This design was run with a modified .lib file in place of the original IHP SG13G2 PDK's. Gate delays, capacitances and power were changed (see the excerpt below), so these are not the results of the original IHP SG13G2. The PDK's .lef, .gds and wire RC files are unchanged.

`src/rtl/sar_pkg.sv`:
```
// Shared types for the successive-approximation search controller.
// The optional early-exit build is selected by the SAR_EARLY_EXIT_EN macro (see sar_search_ctrl).
package sar_pkg;

  localparam int SAR_WIDTH_DEF = 4;

  typedef enum logic [1:0] {
    ST_IDLE   = 2'd0,
    ST_SEARCH = 2'd1,
    ST_DONE   = 2'd2
  } sar_state_e;

  typedef struct packed {
    logic eq;
    logic gt;
    logic lt;
  } sar_flags_t;

  // A well-formed comparator response raises exactly one flag.
  function automatic logic flags_onehot(input sar_flags_t f);
    case ({f.eq, f.gt, f.lt})
      3'b100, 3'b010, 3'b001: return 1'b1;
      default:                return 1'b0;
    endcase
  endfunction

endpackage

```
`src/rtl/sar_bit_step.sv`:
```
// One SAR decision: resolve bit k from the comparator flags and build the next probe.
// Purely combinational; the caller owns the bit index and all state.
module sar_bit_step
  import sar_pkg::*;
#(
  parameter int WIDTH = SAR_WIDTH_DEF,
  parameter int KW    = $clog2(WIDTH)
) (
  input  logic [WIDTH-1:0] i_work,
  input  logic [KW-1:0]    i_k,
  input  sar_flags_t       i_flags,
  output logic [WIDTH-1:0] o_work_nxt,
  output logic [WIDTH-1:0] o_probe_nxt,
  output logic             o_flag_err
);

  logic [WIDTH-1:0] w_bit_k;
  logic [WIDTH-1:0] w_bit_km1;
  logic             w_keep;

  // Malformed flags clear the bit; shifting the k mask right yields no trial bit below the LSB.
  always_comb begin
    w_bit_k    = WIDTH'(1'b1) << i_k;
    w_bit_km1  = w_bit_k >> 1;
    o_flag_err = ~flags_onehot(i_flags);
    if (o_flag_err) begin
      w_keep = 1'b0;
    end else begin
      w_keep = i_flags.gt | i_flags.eq;
    end
    if (w_keep) begin
      o_work_nxt = i_work | w_bit_k;
    end else begin
      o_work_nxt = i_work;
    end
    o_probe_nxt = o_work_nxt | w_bit_km1;
  end

endmodule

```
`src/rtl/sar_search_ctrl.sv`:
```
// SAR search controller: reconstructs an unknown target MSB-first through an external comparator.
// Define SAR_EARLY_EXIT_EN to finish as soon as the comparator reports a clean equality.
module sar_search_ctrl
  import sar_pkg::*;
#(
  parameter int WIDTH = SAR_WIDTH_DEF
) (
  input  logic             clk,
  input  logic             rst,
  input  logic             start,
  input  logic             a_eq_b,
  input  logic             a_gt_b,
  input  logic             a_lt_b,
  output logic [WIDTH-1:0] probe,
  output logic             busy,
  output logic             done,
  output logic [WIDTH-1:0] result,
  output logic             err
);

  localparam int KW = $clog2(WIDTH);

  sar_state_e       r_state;
  sar_state_e       w_state_nxt;
  logic [KW-1:0]    r_k;
  logic [KW-1:0]    w_k_nxt;
  logic [WIDTH-1:0] r_work;
  logic [WIDTH-1:0] w_work_nxt;
  logic [WIDTH-1:0] r_probe;
  logic [WIDTH-1:0] w_probe_nxt;
  logic [WIDTH-1:0] r_result;
  logic [WIDTH-1:0] w_result_nxt;
  logic             r_busy;
  logic             w_busy_nxt;
  logic             r_done;
  logic             w_done_nxt;
  logic             r_err;
  logic             w_err_nxt;

  sar_flags_t       w_flags;
  logic [WIDTH-1:0] w_step_work;
  logic [WIDTH-1:0] w_step_probe;
  logic             w_step_err;
  logic             w_early;

  assign w_flags = '{eq: a_eq_b, gt: a_gt_b, lt: a_lt_b};

  sar_bit_step #(
    .WIDTH (WIDTH),
    .KW    (KW)
  ) u_step (
    .i_work      (r_work),
    .i_k         (r_k),
    .i_flags     (w_flags),
    .o_work_nxt  (w_step_work),
    .o_probe_nxt (w_step_probe),
    .o_flag_err  (w_step_err)
  );

`ifdef SAR_EARLY_EXIT_EN
  assign w_early = (r_state == ST_SEARCH) && ({w_flags.eq, w_flags.gt, w_flags.lt} == 3'b100);
`else
  assign w_early = 1'b0;
`endif

  // State register.
  always_ff @(posedge clk) begin
    if (rst) begin
      r_state <= ST_IDLE;
    end else begin
      r_state <= w_state_nxt;
    end
  end

  // Next-state logic; the index counter stops at zero instead of wrapping.
  always_comb begin
    w_state_nxt = r_state;
    case (r_state)
      ST_IDLE: begin
        if (start) begin
          w_state_nxt = ST_SEARCH;
        end else begin
          w_state_nxt = ST_IDLE;
        end
      end
      ST_SEARCH: begin
        if ((r_k == {KW{1'b0}}) || w_early) begin
          w_state_nxt = ST_DONE;
        end else begin
          w_state_nxt = ST_SEARCH;
        end
      end
      ST_DONE: w_state_nxt = ST_IDLE;
      default: w_state_nxt = ST_IDLE;
    endcase
  end

  // Output/datapath next values; start outside IDLE falls through untouched.
  always_comb begin
    w_k_nxt      = r_k;
    w_work_nxt   = r_work;
    w_probe_nxt  = r_probe;
    w_result_nxt = r_result;
    w_busy_nxt   = r_busy;
    w_done_nxt   = 1'b0;
    w_err_nxt    = r_err;
    case (r_state)
      ST_IDLE: begin
        if (start) begin
          w_k_nxt     = KW'(WIDTH - 1);
          w_work_nxt  = {WIDTH{1'b0}};
          w_probe_nxt = WIDTH'(1'b1) << (WIDTH - 1);
          w_busy_nxt  = 1'b1;
          w_err_nxt   = 1'b0;
        end else begin
          w_probe_nxt = {WIDTH{1'b0}};
          w_busy_nxt  = 1'b0;
        end
      end
      ST_SEARCH: begin
        w_busy_nxt  = 1'b1;
        w_work_nxt  = w_step_work;
        w_probe_nxt = w_step_probe;
        w_err_nxt   = r_err | w_step_err;
        if (r_k != {KW{1'b0}}) begin
          w_k_nxt = r_k - KW'(1);
        end else begin
          w_k_nxt = r_k;
        end
        if (w_state_nxt == ST_DONE) begin
          w_done_nxt = 1'b1;
          if (w_early) begin
            w_result_nxt = r_probe;
          end else begin
            w_result_nxt = w_step_work;
          end
        end else begin
          w_done_nxt = 1'b0;
        end
      end
      ST_DONE: begin
        w_probe_nxt = {WIDTH{1'b0}};
        w_busy_nxt  = 1'b0;
      end
      default: begin
        w_probe_nxt = {WIDTH{1'b0}};
        w_busy_nxt  = 1'b0;
      end
    endcase
  end

  // Datapath and output registers; reset aborts any search without a done pulse.
  always_ff @(posedge clk) begin
    if (rst) begin
      r_k      <= {KW{1'b0}};
      r_work   <= {WIDTH{1'b0}};
      r_probe  <= {WIDTH{1'b0}};
      r_result <= {WIDTH{1'b0}};
      r_busy   <= 1'b0;
      r_done   <= 1'b0;
      r_err    <= 1'b0;
    end else begin
      r_k      <= w_k_nxt;
      r_work   <= w_work_nxt;
      r_probe  <= w_probe_nxt;
      r_result <= w_result_nxt;
      r_busy   <= w_busy_nxt;
      r_done   <= w_done_nxt;
      r_err    <= w_err_nxt;
    end
  end

  assign probe  = r_probe;
  assign busy   = r_busy;
  assign done   = r_done;
  assign result = r_result;
  assign err    = r_err;

endmodule

```
`config.mk`:
```
export PLATFORM = ihp-sg13g2
export DESIGN_NAME = sar_search_ctrl
export DESIGN_NICKNAME = d
export VERILOG_FILES = /design/src/rtl/sar_pkg.sv /design/src/rtl/sar_bit_step.sv /design/src/rtl/sar_search_ctrl.sv
export SDC_FILE = /design/constraint.sdc
export NUM_CORES = 1
export LEC_CHECK = 0
export BUFFER_PORTS_ARGS = -buffer_cell sg13g2_buf_4
export CORE_ASPECT_RATIO = 1.5
export CORE_UTILIZATION = 25
export CTS_CLUSTER_SIZE = 7
export DETAILED_ROUTE_END_ITERATION = 8
export LIB_FILES = /design/modified/sg13g2_stdcell_typ_1p20V_25C.lib
export PLACE_DENSITY = 0.46
export SYNTH_ARGS = -nofsm -noshare
export SYNTH_HDL_FRONTEND = slang
export SYNTH_SLANG_ARGS = --single-unit
```
`constraint.sdc`:
```
create_clock -name clk -period 1.35 [get_ports clk]
set_clock_uncertainty 0.15 [all_clocks]
set_input_delay 0.2025 -clock clk [delete_from_list [all_inputs] [get_ports clk]]
set_output_delay 0.2025 -clock clk [all_outputs]
set_load 0.02 [all_outputs]
```
`ihp-sg13g2_excerpts/config.mk`:
```
# Excerpt of ihp-sg13g2/config.mk
# A value set with ?= is a default, which the design's own settings replace.
export DONT_USE_CELLS += \
sg13g2_lgcp_1 \
sg13g2_sighold \
sg13g2_slgcp_1 \
sg13g2_dfrbp_2
export CORE_MARGIN ?= 17.5
export PLACE_DENSITY ?= 0.65
export MIN_ROUTING_LAYER    ?= Metal2
export MAX_ROUTING_LAYER    ?= Metal5
```
`ihp-sg13g2_excerpts/tech.lef`:
```
# Excerpt of ihp-sg13g2/lef/sg13g2_tech.lef
LAYER Metal1
  TYPE ROUTING ;
  DIRECTION HORIZONTAL ;
  PITCH 0.42 ;
  WIDTH 0.16 ;
END Metal1
LAYER Metal2
  TYPE ROUTING ;
  DIRECTION VERTICAL ;
  PITCH 0.48 ;
  WIDTH 0.20 ;
END Metal2
LAYER Metal3
  TYPE ROUTING ;
  DIRECTION HORIZONTAL ;
  PITCH 0.42 ;
  WIDTH 0.20 ;
END Metal3
LAYER Metal4
  TYPE ROUTING ;
  DIRECTION VERTICAL ;
  PITCH 0.48 ;
  WIDTH 0.20 ;
END Metal4
LAYER Metal5
  TYPE ROUTING ;
  DIRECTION HORIZONTAL ;
  PITCH 0.42 ;
  WIDTH 0.20 ;
END Metal5
# Excerpt of ihp-sg13g2/lef/sg13g2_stdcell.lef
SITE CoreSite
  CLASS CORE ;
  SIZE 0.48 BY 3.78 ;
END CoreSite
```
`ihp-sg13g2_excerpts/setRC.tcl`:
```
# Excerpt of ihp-sg13g2/setRC.tcl
# Resistance in kohm and capacitance in pF, per um of wire. Final timing uses extracted values instead.
set_layer_rc -layer Metal2 -resistance 2.53519E-03 -capacitance 1.69121E-04
set_layer_rc -layer Metal3 -resistance 1.54329E-03 -capacitance 1.82832E-04
set_layer_rc -layer Metal4 -resistance 6.31424E-04 -capacitance 1.66454E-04
set_layer_rc -layer Metal5 -resistance 6.84051E-04 -capacitance 8.57431E-05
set_wire_rc -signal -resistance 2.07259E-03 -capacitance 1.73072E-04
set_wire_rc -clock -resistance 2.48603E-03 -capacitance 1.44812E-04
```
`ihp-sg13g2_excerpts/modified/cells.lib`:
```
/* modified .lib (not the original values) */
/* An excerpt, not the whole library; the values are the modified ones that the flow read. It holds,
   for a selection of cell families, the type with the most instances after synthesis of run 1. Some
   cells of the worst setup path after layout of run 1 are included. Delay tables are given for some
   arcs of that path, cut to the rows and columns near its slews and loads. Further tables are
   examples, with their first few index points only. Other cells, attributes and tables are omitted.
   */
/* /design/modified/sg13g2_stdcell_typ_1p20V_25C.lib (modified) */
library (sg13g2_stdcell_typ_1p20V_25C) {
  delay_model : table_lookup;
  capacitive_load_unit (1,pf);
  leakage_power_unit : "1pW";
  time_unit : "1ns";
  voltage_unit : "1V";
  nom_voltage : 1.2;
  power_lut_template (POWER_7x7ds1) {
    variable_1 : input_transition_time;
    variable_2 : total_output_net_capacitance;
  }
  lu_table_template (TIMING_DELAY_7x7ds1) {
    variable_1 : input_net_transition;
    variable_2 : total_output_net_capacitance;
  }
  power_lut_template (passive_POWER_7x1ds1) {
    variable_1 : input_transition_time;
  }
  cell (sg13g2_a21oi_1) {
    area : 9.072;
    cell_leakage_power : 162.557;
    pin (Y) {
      direction : "output";
      function : "!((A1*A2)+B1)";
      max_capacitance : 0.3;
      timing () {
        related_pin : "A1";
        timing_sense : negative_unate;
        timing_type : combinational;
        cell_rise (TIMING_DELAY_7x7ds1) {
          index_1 ("0.0186, 0.0966");
          index_2 ("0.001, 0.0234, 0.039");
          values ( \
            "0.0431574, 0.164407, 0.247237", \
            "0.066836, 0.194269, 0.277489" \
          );
        }
      }
      internal_power () {
        related_pin : "B1";
        rise_power (POWER_7x7ds1) {
          index_1 ("0.0186, 0.0966");
          index_2 ("0.001, 0.0234, 0.039");
          values ( \
            "0.00213864, 0.00256534, 0.00252598", \
            "0.00208195, 0.00232801, 0.00237381" \
          );
        }
      }
    }
    pin (A1) {
      direction : "input";
      capacitance : 0.00229058;
    }
    pin (A2) {
      direction : "input";
      capacitance : 0.00231761;
    }
    pin (B1) {
      direction : "input";
      capacitance : 0.0021875;
    }
  }
  cell (sg13g2_and2_1) {
    area : 9.072;
    cell_leakage_power : 137.61;
    pin (X) {
      direction : "output";
      function : "(A*B)";
      max_capacitance : 0.3;
      timing () {
        related_pin : "A";
        timing_sense : positive_unate;
        timing_type : combinational;
        cell_rise (TIMING_DELAY_7x7ds1) {
          index_1 ("0.0186, 0.0966, 0.174");
          index_2 ("0.001, 0.0234");
          values ( \
            "0.0576788, 0.117521", \
            "0.0856839, 0.146373", \
            "0.104062, 0.16547" \
          );
        }
      }
    }
    pin (A) {
      direction : "input";
      capacitance : 0.00172894;
    }
    pin (B) {
      direction : "input";
      capacitance : 0.00172456;
    }
  }
  cell (sg13g2_buf_4) {
    area : 14.5152;
    pin (X) {
      direction : "output";
      function : "A";
      max_capacitance : 1.2;
      timing () {
        related_pin : "A";
        timing_sense : positive_unate;
        timing_type : combinational;
        cell_fall (TIMING_DELAY_7x7ds1) {
          index_1 ("0.0186, 0.0966");
          index_2 ("0.001, 0.0936");
          values ( \
            "0.0855491, 0.173505", \
            "0.136788, 0.226125" \
          );
        }
      }
    }
    pin (A) {
      direction : "input";
      capacitance : 0.00322087;
    }
  }
  cell (sg13g2_buf_8) {
    area : 23.5872;
    cell_leakage_power : 928.205;
    pin (X) {
      direction : "output";
      function : "A";
      max_capacitance : 2.4;
    }
    pin (A) {
      direction : "input";
      capacitance : 0.00745223;
    }
  }
  cell (sg13g2_dfrbpq_1) {
    area : 48.9888;
    cell_leakage_power : 515.621;
    pin (Q) {
      direction : "output";
      function : "IQ";
      max_capacitance : 0.3;
      timing () {
        related_pin : "CLK";
        timing_sense : non_unate;
        timing_type : rising_edge;
        cell_rise (TIMING_DELAY_7x7ds1) {
          index_1 ("0.0186, 0.0966");
          index_2 ("0.001, 0.0234, 0.039");
          values ( \
            "0.142244, 0.201616, 0.241034", \
            "0.176434, 0.236329, 0.275852" \
          );
        }
      }
    }
    pin (CLK) {
      direction : "input";
      capacitance : 0.00240962;
      internal_power () {
        rise_power (passive_POWER_7x1ds1) {
          index_1 ("0.0186, 0.0966, 0.174");
          values ( \
            "0.0112677, 0.0108737, 0.0109006" \
          );
        }
      }
    }
    pin (D) {
      direction : "input";
      capacitance : 0.00123507;
    }
    pin (RESET_B) {
      direction : "input";
      capacitance : 0.00442539;
    }
    ff (IQ,IQN) {
      clear : "RESET_B'";
      clocked_on : "CLK";
      next_state : "D";
    }
  }
  cell (sg13g2_dlygate4sd3_1) {
    area : 16.3296;
    pin (X) {
      direction : "output";
      function : "A";
      max_capacitance : 0.3;
      timing () {
        related_pin : "A";
        timing_sense : positive_unate;
        timing_type : combinational;
        cell_fall (TIMING_DELAY_7x7ds1) {
          index_1 ("0.0186, 0.0966");
          index_2 ("0.001, 0.0234");
          values ( \
            "0.491734, 0.598761", \
            "0.550843, 0.657837" \
          );
        }
      }
    }
    pin (A) {
      direction : "input";
      capacitance : 0.00130652;
    }
  }
  cell (sg13g2_inv_1) {
    area : 5.4432;
    cell_leakage_power : 56.7029;
    pin (Y) {
      direction : "output";
      function : "!(A)";
      max_capacitance : 0.3;
      timing () {
        related_pin : "A";
        timing_sense : negative_unate;
        timing_type : combinational;
        cell_rise (TIMING_DELAY_7x7ds1) {
          index_1 ("0.0186, 0.0966");
          index_2 ("0.001, 0.0234, 0.039");
          values ( \
            "0.0263228, 0.108668, 0.164015", \
            "0.0509868, 0.163045, 0.220598" \
          );
        }
      }
    }
    pin (A) {
      direction : "input";
      capacitance : 0.00194987;
    }
  }
  cell (sg13g2_nand2_1) {
    area : 7.2576;
    cell_leakage_power : 129.993;
    pin (Y) {
      direction : "output";
      function : "!(A*B)";
      max_capacitance : 0.3;
      timing () {
        related_pin : "B";
        timing_sense : negative_unate;
        timing_type : combinational;
        cell_rise (TIMING_DELAY_7x7ds1) {
          index_1 ("0.0966, 0.174");
          index_2 ("0.001, 0.0234, 0.039");
          values ( \
            "0.0809667, 0.206883, 0.27592", \
            "0.102204, 0.260555, 0.337052" \
          );
        }
      }
    }
    pin (A) {
      direction : "input";
      capacitance : 0.00291479;
    }
    pin (B) {
      direction : "input";
      capacitance : 0.0030079;
    }
  }
  cell (sg13g2_nor2_1) {
    area : 7.2576;
    pin (Y) {
      direction : "output";
      function : "!(A+B)";
      max_capacitance : 0.3;
      timing () {
        related_pin : "A";
        timing_sense : negative_unate;
        timing_type : combinational;
        cell_rise (TIMING_DELAY_7x7ds1) {
          index_1 ("0.0186, 0.0966");
          index_2 ("0.001, 0.0234");
          values ( \
            "0.0364947, 0.150438", \
            "0.0570812, 0.177515" \
          );
        }
      }
    }
    pin (A) {
      direction : "input";
      capacitance : 0.00285824;
    }
    pin (B) {
      direction : "input";
      capacitance : 0.00274392;
    }
  }
  cell (sg13g2_nor2b_1) {
    area : 9.072;
    cell_leakage_power : 183.664;
    pin (Y) {
      direction : "output";
      function : "!(A+!B_N)";
      max_capacitance : 0.3;
    }
    pin (A) {
      direction : "input";
      capacitance : 0.00274807;
    }
    pin (B_N) {
      direction : "input";
      capacitance : 0.00212997;
    }
  }
  cell (sg13g2_o21ai_1) {
    area : 9.072;
    cell_leakage_power : 162.099;
    pin (Y) {
      direction : "output";
      function : "!((A1+A2)*B1)";
      max_capacitance : 0.3;
      timing () {
        related_pin : "A1";
        timing_sense : negative_unate;
        timing_type : combinational;
        cell_rise (TIMING_DELAY_7x7ds1) {
          index_1 ("0.0186, 0.0966");
          index_2 ("0.001, 0.0234, 0.039");
          values ( \
            "0.0641678, 0.214682, 0.317745", \
            "0.0915344, 0.245791, 0.349125" \
          );
        }
      }
      internal_power () {
        related_pin : "B1";
        rise_power (POWER_7x7ds1) {
          index_1 ("0.0186, 0.0966, 0.174");
          index_2 ("0.001, 0.0234");
          values ( \
            "0.00245112, 0.00319442", \
            "0.00222914, 0.00285281", \
            "0.00244375, 0.00264344" \
          );
        }
      }
    }
    pin (A1) {
      direction : "input";
      capacitance : 0.00320297;
    }
    pin (A2) {
      direction : "input";
      capacitance : 0.00317357;
    }
    pin (B1) {
      direction : "input";
      capacitance : 0.00304915;
    }
  }
  cell (sg13g2_tiehi) {
    area : 7.2576;
    cell_leakage_power : 67.9373;
    pin (L_HI) {
      direction : "output";
      function : "1";
    }
  }
  cell (sg13g2_xnor2_1) {
    area : 14.5152;
    cell_leakage_power : 171.395;
    pin (Y) {
      direction : "output";
      function : "!(A^B)";
      max_capacitance : 0.3;
      timing () {
        related_pin : "A";
        timing_sense : non_unate;
        timing_type : combinational;
        cell_rise (TIMING_DELAY_7x7ds1) {
          index_1 ("0.0186, 0.0966, 0.174");
          index_2 ("0.001, 0.0234, 0.039");
          values ( \
            "0.069627, 0.238611, 0.353724", \
            "0.10488, 0.279786, 0.395365", \
            "0.12678, 0.31535, 0.431927" \
          );
        }
      }
    }
    pin (A) {
      direction : "input";
      capacitance : 0.00522826;
    }
    pin (B) {
      direction : "input";
      capacitance : 0.00473213;
    }
  }
}
```
The following results are with the modified .lib, not the original.
Cells and area after synthesis of run 1, for the excerpt's cell types:

Instances and area
* dfrbpq_1: count 19, total area 930.8 sq um
* a21oi_1: count 10, total area 90.7 sq um
* o21ai_1: count 7, total area 63.5 sq um
* nor2b_1: count 6, total area 54.4 sq um
* nand2_1: count 6, total area 43.5 sq um
* inv_1: count 5, total area 27.2 sq um
* nor2_1: count 4, total area 29.0 sq um
* and2_1: count 3, total area 27.2 sq um
* buf_8: count 1, total area 23.6 sq um
* buf_4: count 1, total area 14.5 sq um
* xnor2_1: count 1, total area 14.5 sq um
* tiehi: count 1, total area 7.3 sq um
* other types (11): count 23, total area 235.8 sq um
* all cells: count 87, total area 1562.1 sq um

Slew, load and delay along the final worst setup path of run 1:

Extracted parasitics: loads include the wires, and delays are computed at the effective capacitance, not at the whole load.

* kind: input -> register
* input arrival: 0.2025 ns

Arc by arc
* dlygate4sd3_1: timing arc A to X, transitions fall to fall, wire delay to the input 0.0000 ns, input transition 0.0000 ns, output load 0.0038 pF, cell delay 0.4913 ns, output arrival 0.6938 ns
* buf_4: timing arc A to X, transitions fall to fall, wire delay to the input 0.0000 ns, input transition 0.0538 ns, output load 0.0308 pF, cell delay 0.1367 ns, output arrival 0.8306 ns
* nor2_1: timing arc A to Y, transitions fall to rise, wire delay to the input 0.0010 ns, input transition 0.0518 ns, output load 0.0196 pF, cell delay 0.1420 ns, output arrival 0.9735 ns
* nand3_1: timing arc C to Y, transitions rise to fall, wire delay to the input 0.0003 ns, input transition 0.1571 ns, output load 0.0050 pF, cell delay 0.1904 ns, output arrival 1.1642 ns
* nand2_1: timing arc B to Y, transitions fall to rise, wire delay to the input 0.0000 ns, input transition 0.1187 ns, output load 0.0016 pF, cell delay 0.0907 ns, output arrival 1.2549 ns

* data arrival time: 1.2549 ns
* required time: 1.3420 ns
* setup slack: 0.0870 ns

The following results are with the modified .lib, not the original.
==> Implementation_results.wiki, run 1 <==
{| class="wikitable"
! Metric !! Value
|-
| Xor/xnor cell area share of the yosys netlist || 1.86%
|-
| Worst EP arrival || 1.25 ns
|-
| Count of clock tree sinks || 19
|-
| Buffer levels on the longest clock path || 2
|-
| Wire length reported by the detailed router || between 2000 and 3000 um
|-
| Standard-cell row count || 25
|-
| # placed instances || roughly 120
|-
| Maxcap violations || 0
|-
| First-pass GRT wire length || 4360 um
|-
| Cell type contributing the most total cell area after synthesis || sg13g2_dfrbpq_1
|-
| Net Sw Frac || 14.9%
|-
| Final setup margin || 0.0870 ns
|-
| Total setup buffers inserted after CTS || 0
|-
| Mux contribution to synthesized area || 0%
|-
| Buf+Inv Stages, Crit Path || 2
|-
| Cell Int Power || approximately 0.0011 W
|-
| Cell family with most CP delay || buffers and inverters
|-
| Std-Cell Core Area || 0.00603 mm^2
|-
| Sequential cell area in the final layout || 931 um^2
|-
| Number of antenna violations at the first check in global routing || 0
|-
| Pin count of the biggest net entering global routing || 9
|-
| Status || complete, no violations
|-
| Power density over the cells || roughly 660 mW/mm^2
|-
| Share of the synthesized area in compound gates (AO/OA/AOI/OAI) || 12.9%
|-
| Critical Path Fanout Max || 6
|-
| Syn_area_per_cell || 18.0 um^2
|-
| Net Sw Power || 0.000194 W
|-
| Unrepaired setup endpoints after global routing || no
|-
| Finish-stage setup viols || 0
|-
| Standard cell with the maximum stage delay on the critical path || sg13g2_dlygate4sd3_1
|-
| Vertical extent of the die || 132 um
|-
| Part of the total power dissipated in sequential elements || 63.6%
|-
| Worst path cell trace || dlygate4sd3_1 -> buf_4 -> nor2_1 -> nand3_1 -> nand2_1
|-
| Worst IR drop on VDD || ~5 mV
|-
| FILL cells || 413
|-
| Final ANT Viol Nets || 0
|-
| Clock buffer count from CTS || 5
|-
| TritonCTS clock tree || done
|-
| Number of distinct library cells after synthesis || 23
|-
| Most used flip-flop cell after synthesis || sg13g2_dfrbpq_1
|-
| Count of H-tree levels built during CTS || 2
|-
| Most frequently used cell type in the post-synthesis netlist || sg13g2_dfrbpq_1
|-
| Largest stage delay on the critical path || 0.49 ns
|-
| Post-detailed-route DRC marker count || 0
|-
| Highest attainable clock frequency || 0.792 GHz
|-
| Clock latency on the worst-skew pair || 0.26 ns
|-
| Synth Register Bits || 19
|-
| Number of cells in the finished layout apart from fillers || between 100 and 150
|-
| Critical path required time || 1.34 ns
|-
| Min cycle time layout || 1.26 ns
|-
| Footprint of the multi-input gates || 550 um^2
|-
| GR Util All Layers || 3.28%
|-
| First-pass detailed-route iteration total || 4
|-
| Setup Total Neg Slack || 0 ns
|-
| Final #Nets || 133
|-
| Leading post-synthesis cells by instance count || sg13g2_dfrbpq_1, sg13g2_a21oi_1, sg13g2_o21ai_1, sg13g2_nand2_1, sg13g2_nor2b_1
|-
| Port buffer count || 16
|-
| Share of the clock period used by the worst path || 93.6%
|-
| Ratio of routed vias to standard cells || 5.30
|-
| Number of pins exceeding their max-slew limit in the final report || 0
|-
| Leakage power figure || 305 nW
|-
| Part of the power in combinational logic || 10.8%
|-
| CP Launch Type || input port
|-
| Number of violations reported at the end of detailed-routing iteration 0 || 49
|-
| Cells taking the most area after synthesis || sg13g2_dfrbpq_1, sg13g2_a21oi_1, sg13g2_o21ai_1
|-
| Ys Warns || 1
|-
| Slew at the pin with the worst max-slew slack || between 0.2 and 0.25 ns
|-
| Inserted Diodes || 0
|-
| Part of the total power dissipated in the clock network || 25.6%
|-
| Relative slew slack || 91.9%
|-
| Fin. Hold Viols || 0
|-
| Effective utilization at floorplan || around a quarter
|-
| Setup Crit Path Kind || in -> reg
|-
| Place WS || between 0.2 and 0.25 ns
|-
| Vias in the first global route || 706
|-
| Cell area after placement || approximately 0.0019 mm^2
|-
| Max-fanout violation count || 0
|-
| Num ports || 17
|-
| Area Overhead vs Synth || 26.9%
|-
| Die area || between 0.01 and 0.015 mm^2
|-
| Sequential fraction of the synthesis area || approximately three fifths
|-
| Mapped cell area || 0.00156 mm^2
|-
| Fraction of final layout cells with drive strength greater than 1 || between 20% and 30%
|-
| Post-route cell area || 0.00198 mm^2
|-
| Routed len/inst || 20.8 um
|-
| Post-CTS clock slew at the launch and capture registers of the worst setup and hold paths || 0.05 ns
|-
| CTS root buf || sg13g2_buf_4
|-
| Simple-gate share of the synthesized area || 20.4%
|-
| Overflow left after global routing || 0
|-
| Hold crit path type || in -> reg
|-
| Total via count in the routed design || between 600 and 700
|-
| Type of destination of the critical path || flip-flop
|-
| Dominant combinational cell family by area after synthesis || simple AND/OR/NAND/NOR gates
|-
| Share of Yosys cell area claimed by the top area cell type || 59.6%
|-
| Weighted congestion at the end of routability-driven global placement || 0.476
|-
| Post-synthesis instance total || 87
|-
| Chip Width || between 90 and 100 um
|-
| Tap cells || 0
|}
per-stage QoR:
stage	power, W	util (%)	hold WS [ns]
6_report	0.00130	32.9	0.0586
2_1_floorplan	0.000934	-	0.0905
3_3_place_gp	0.000979	31.2	0.100
5_1_grt	0.00136	32.9	0.0527
3_5_place_dp	0.000979	31.2	0.104
4_1_cts	0.00132	32.9	0.0476
sequential cells by signal, summed over array words and instances, names as in the netlist:
name / count
done: 1
result: 4
err: 1
r_state: 2
r_k: 2
probe: 4
busy: 1
r_work: 4
cells by family (layout without fill, tap and decap cells):
group,Yosys count,count (layout)
AOI/OAI and AO/OA,21,21
buffers and inverters,8,29
other,1,19
DFF,19,19
and+or+nand+nor,36,36
xor gates and xnor gates,2,2
cells in the final DEF (no fill, tap or decap):
cell type,Yosys,layout
sg13g2_nor3_1,5,5
sg13g2_buf_4,1,21
sg13g2_and2_1,3,3
sg13g2_o21ai_1,7,7
sg13g2_nor2_1,4,4
sg13g2_a22oi_1,2,2
sg13g2_a21oi_1,10,10
sg13g2_nor4_1,1,1
sg13g2_tiehi,1,19
sg13g2_xor2_1,1,1
sg13g2_dlygate4sd3_1,0,1
sg13g2_xnor2_1,1,1
sg13g2_nand2_2,1,1
sg13g2_a21o_1,2,2
sg13g2_inv_1,5,5
sg13g2_nor2_2,2,2
sg13g2_nor2b_2,1,1
sg13g2_dfrbpq_1,19,19
sg13g2_nor2b_1,6,6
sg13g2_buf_2,1,1
sg13g2_nand2_1,6,6
sg13g2_nand3_1,5,5
sg13g2_nand2b_1,2,2
sg13g2_buf_1,0,1
what timing repair did:
action	in CTS	in global routing
endpoints found under the hold margin	1	0
hold buffers	1	0
gates resized for setup	0	0
area by class of cell:
cell class | count | area share, %
sequential | 19 | 46.9
multi-input combinational | 59 | 27.7
timing repair buffer | 18 | 12.9
tie | 19 | 6.95
clock buffer | 6 | 4.12
inverter | 5 | 1.37
worst register-to-register path: cells and delay by family, from the launching register on:
family        cells  stage delay, ns
simple gates      4            0.58
flops             1            0.24
routing by layer:
| layer | wire length (um) | GRT usage (%) |
|---|---|---|
| Metal5 | 0 | 0 |
| Metal3 | 1020 | 4.48 |
| Metal4 | 40 | 0 |
| Metal2 | 1550 | 9.08 |
final timing paths:
check / from / to / slack (ns) / cells after the start
max: rst / r_work[2] / 0.09 / 5
min: start / probe[3] / 0.06 / 3
max reg2reg: r_state[0] / r_work[2] / 0.27 / 4
min reg2reg: result[0] / result[0] / 0.11 / 2
power groups by stage:
stage / Sequential (W) / Combinational (W) / Clock (W)
final: 0.000828 / 0.000141 / 0.000333
after global routing: 0.000829 / 0.000155 / 0.000375
after CTS: 0.000827 / 0.000142 / 0.000350
after detailed placement: 0.000839 / 0.000139 / 0
after global placement: 0.000840 / 0.000139 / 0
after floorplan: 0.000839 / 0.0000947 / 0
Power figures use the tool's default switching activity.
==> run 2: changes to the inputs <==
--- a/config.mk
+++ b/config.mk
@@ -6,12 +6,12 @@
 export NUM_CORES = 1
 export LEC_CHECK = 0
 export BUFFER_PORTS_ARGS = -buffer_cell sg13g2_buf_4
-export CORE_ASPECT_RATIO = 1.5
-export CORE_UTILIZATION = 25
+export CORE_AREA = 18 18 81 84
 export CTS_CLUSTER_SIZE = 7
 export DETAILED_ROUTE_END_ITERATION = 8
+export DIE_AREA = 0 0 99 102
 export LIB_FILES = /design/modified/sg13g2_stdcell_typ_1p20V_25C.lib
-export PLACE_DENSITY = 0.46
+export PLACE_DENSITY = 0.66
 export SYNTH_ARGS = -nofsm -noshare
 export SYNTH_HDL_FRONTEND = slang
 export SYNTH_SLANG_ARGS = --single-unit
The following results are with the modified .lib, not the original.
==> run 2 against run 1 <==
Effect of this change: hold slack lost 0.0024 ns; combinational power barely moved; cell area fell by 1.4%; clock-buffer cell count unchanged; worst setup slack improved by 0.0057 ns; final cell count unchanged; register-to-register slack barely moved; largest cell class unchanged.
==> Implementation_results.wiki, run 2 (synthesis results as in run 1) <==
{| class="wikitable"
! Metric !! Value
|-
| Status || complete, no violations
|-
| Clock latency on the worst-skew pair || 0.26 ns (about the same)
|-
| Part of the total power dissipated in the clock network || 19.5% (-6.1 points)
|-
| Inserted Diodes || 0 (unchanged)
|-
| Setup Total Neg Slack || 0 ns (unchanged)
|-
| Pin count of the biggest net entering global routing || 9 (unchanged)
|-
| Post-detailed-route DRC marker count || 0 (unchanged)
|-
| Die area || 0.0101 mm^2 (-23%)
|-
| Leading cell types in the layout, fill and taps excluded || sg13g2_dfrbpq_1, sg13g2_tiehi, sg13g2_buf_4, sg13g2_a21oi_1, sg13g2_o21ai_1
|-
| Worst path cell trace || dlygate4sd3_1 -> buf_4 -> nor2_1 -> nand3_1 -> nand2_1
|-
| Final setup margin || 0.0927 ns (+0.00572 ns)
|-
| Number of violations reported at the end of detailed-routing iteration 0 || 29 (-41%)
|-
| Effective utilization at floorplan || 39.0% (+13 points)
|-
| Type of destination of the critical path || flip-flop
|-
| Largest stage delay on the critical path || 0.50 ns (about the same)
|-
| Net Sw Power || 0.000183 W (-5.7%)
|-
| Post-CTS clock slew at the launch and capture registers of the worst setup and hold paths || 0.08 ns (+0.03 ns)
|-
| Fin. Hold Viols || 0 (unchanged)
|-
| Maxcap violations || 0 (unchanged)
|-
| Overflow left after global routing || 0 (unchanged)
|-
| Worst IR drop on VDD || 4.01 mV (-20%)
|-
| FILL cells || 248 (-40%)
|-
| Standard-cell row count || 17 (-32%)
|-
| Fraction of final layout cells with drive strength greater than 1 || 20.6% (unchanged)
|-
| Routed len/inst || 18.4 um (-12%)
|-
| CTS root buf || sg13g2_buf_2
|-
| Finish-stage setup viols || 0 (unchanged)
|-
| Standard cell with the maximum stage delay on the critical path || sg13g2_dlygate4sd3_1
|-
| Port buffer count || 16 (unchanged)
|-
| Hold Path Cell Cnt || 3 (unchanged)
|-
| Std-Cell Core Area || 0.00401 mm^2 (-34%)
|-
| Power density over the cells || 611 mW/mm^2 (-7.0%)
|-
| Num ports || 17 (unchanged)
|-
| Quantity of gates resized following cts || 0 (unchanged)
|-
| CP Launch Type || input port
|-
| Share of the clock period used by the worst path || 93.1% (-0.42 points)
|-
| Chip Width || 99 um (-0.55%)
|-
| First-pass detailed-route iteration total || 3 (-1)
|-
| Net Sw Frac || 15.3% (+0.42 points)
|-
| Part of the total power dissipated in sequential elements || 68.9% (+5.3 points)
|-
| Final ANT Viol Nets || 0 (unchanged)
|-
| Count of cells along the worst register-to-register path || 4 (unchanged)
|-
| Total via count in the routed design || 624 (-6.6%)
|-
| Number of pins exceeding their max-slew limit in the final report || 0 (unchanged)
|-
| Count of H-tree levels built during CTS || 2 (unchanged)
|-
| Weighted congestion at the end of routability-driven global placement || 0.477 (+0.15%)
|-
| Final #Nets || 133 (unchanged)
|-
| Leakage power figure || 160 nW (-48%)
|-
| Unrepaired setup endpoints after global routing || no
|-
| Ratio of routed vias to standard cells || 4.95 (-6.6%)
|-
| Relative slew slack || 92.0% (+0.12 points)
|-
| Place WS || 0.222 ns (-0.00287 ns)
|-
| Hold crit path type || in -> reg
|-
| Number of cells in the finished layout apart from fillers || 126 (unchanged)
|-
| Vertical extent of the die || 102 um (-23%)
|-
| Setup Crit Path Kind || in -> reg
|-
| Part of the power in combinational logic || 11.6% (+0.8 points)
|-
| Cell Int Power || 0.00101 W (-8.7%)
|-
| Core occupancy in the finished layout || 48.8% (+16 points)
|-
| Critical Path Fanout Max || 7 (+1)
|-
| Tap cells || 0 (unchanged)
|-
| Dpl hpwl || ~1800 um
|-
| Worst EP arrival || 1.26 ns (about the same)
|-
| Vias in the first global route || 612 (-13%)
|-
| Count of clock tree sinks || 19 (unchanged)
|-
| Critical path required time || 1.35 ns (about the same)
|-
| Post-route total power || 0.00119 W (-8.2%)
|-
| # placed instances || 119 (unchanged)
|-
| First-pass GRT wire length || 3670 um (-16%)
|-
| TritonCTS clock tree || done
|-
| Area Overhead vs Synth || 25.2%
|-
| GR Util All Layers || 3.48% (+0.20 points)
|-
| Slew at the pin with the worst max-slew slack || 0.200 ns (-0.00312 ns)
|-
| Highest attainable clock frequency || 0.795 GHz (+0.45%)
|-
| Clock buffer count from CTS || 5 (unchanged)
|-
| Number of antenna violations at the first check in global routing || 0 (unchanged)
|-
| Min cycle time layout || 1.26 ns (-0.00572 ns)
|-
| Wire length reported by the detailed router || 2310 um (-12%)
|-
| Buffer levels on the longest clock path || 2 (unchanged)
|-
| Max-fanout violation count || 0 (unchanged)
|}
run 2: per-layer routing:
layer,vias to the layer above,global-route usage (%),routed length (um)
Metal1,367,-,-
Metal2,255,9.36,1370
Metal3,2,5.02,931
Metal4,0,0,13
Metal5,-,0,0
run 2: timing repair:
action | CTS | global route
endpoints found under the setup margin | 0 | 0
hold endpoints to repair | 2 | 0
setup buffers | 0 | 0
hold buffers | 1 | 0
run 2: stage by stage:
stage	instance area [um^2]	hold WS, ns
floorplan	1690	0.0905
global placement	1890	0.0976
detailed placement	1890	0.0981
CTS	1960	0.0433
global route	1960	0.0318
finish	1960	0.0561
run 2: final cells by class:
type | count | area (um^2) | area share, %
sequential | 19 | 931 | 47.6
tie | 19 | 138 | 7.05
inverter | 5 | 27.2 | 1.39
timing repair buffer | 18 | 256 | 13.1
clock buffer | 6 | 54.4 | 2.78
multi-input combinational | 59 | 550 | 28.1
run 2: power groups by stage:
stage	Clock (W)	Sequential [W]	Combinational, W
global route	0.000263	0.000821	0.000152
CTS	0.000242	0.000822	0.000139
finish	0.000233	0.000822	0.000139
floorplan	0	0.000839	0.0000947
detailed placement	0	0.000839	0.000136
global placement	0	0.000839	0.000135
run 2: path summary, 6_finish.rpt:
kind / start / endpoint / slack (ns)
worst max-delay path: rst / r_work[2] / 0.09
worst min-delay path: start / r_state[0] / 0.06
worst max register to register: r_state[0] / r_work[2] / 0.28
worst min register to register: result[0] / result[0] / 0.12
run 2: worst max-delay path, delay by kind of cell:
family,cells,cell delay (ns)
buf+inv,2,0.64
simple gates,3,0.42
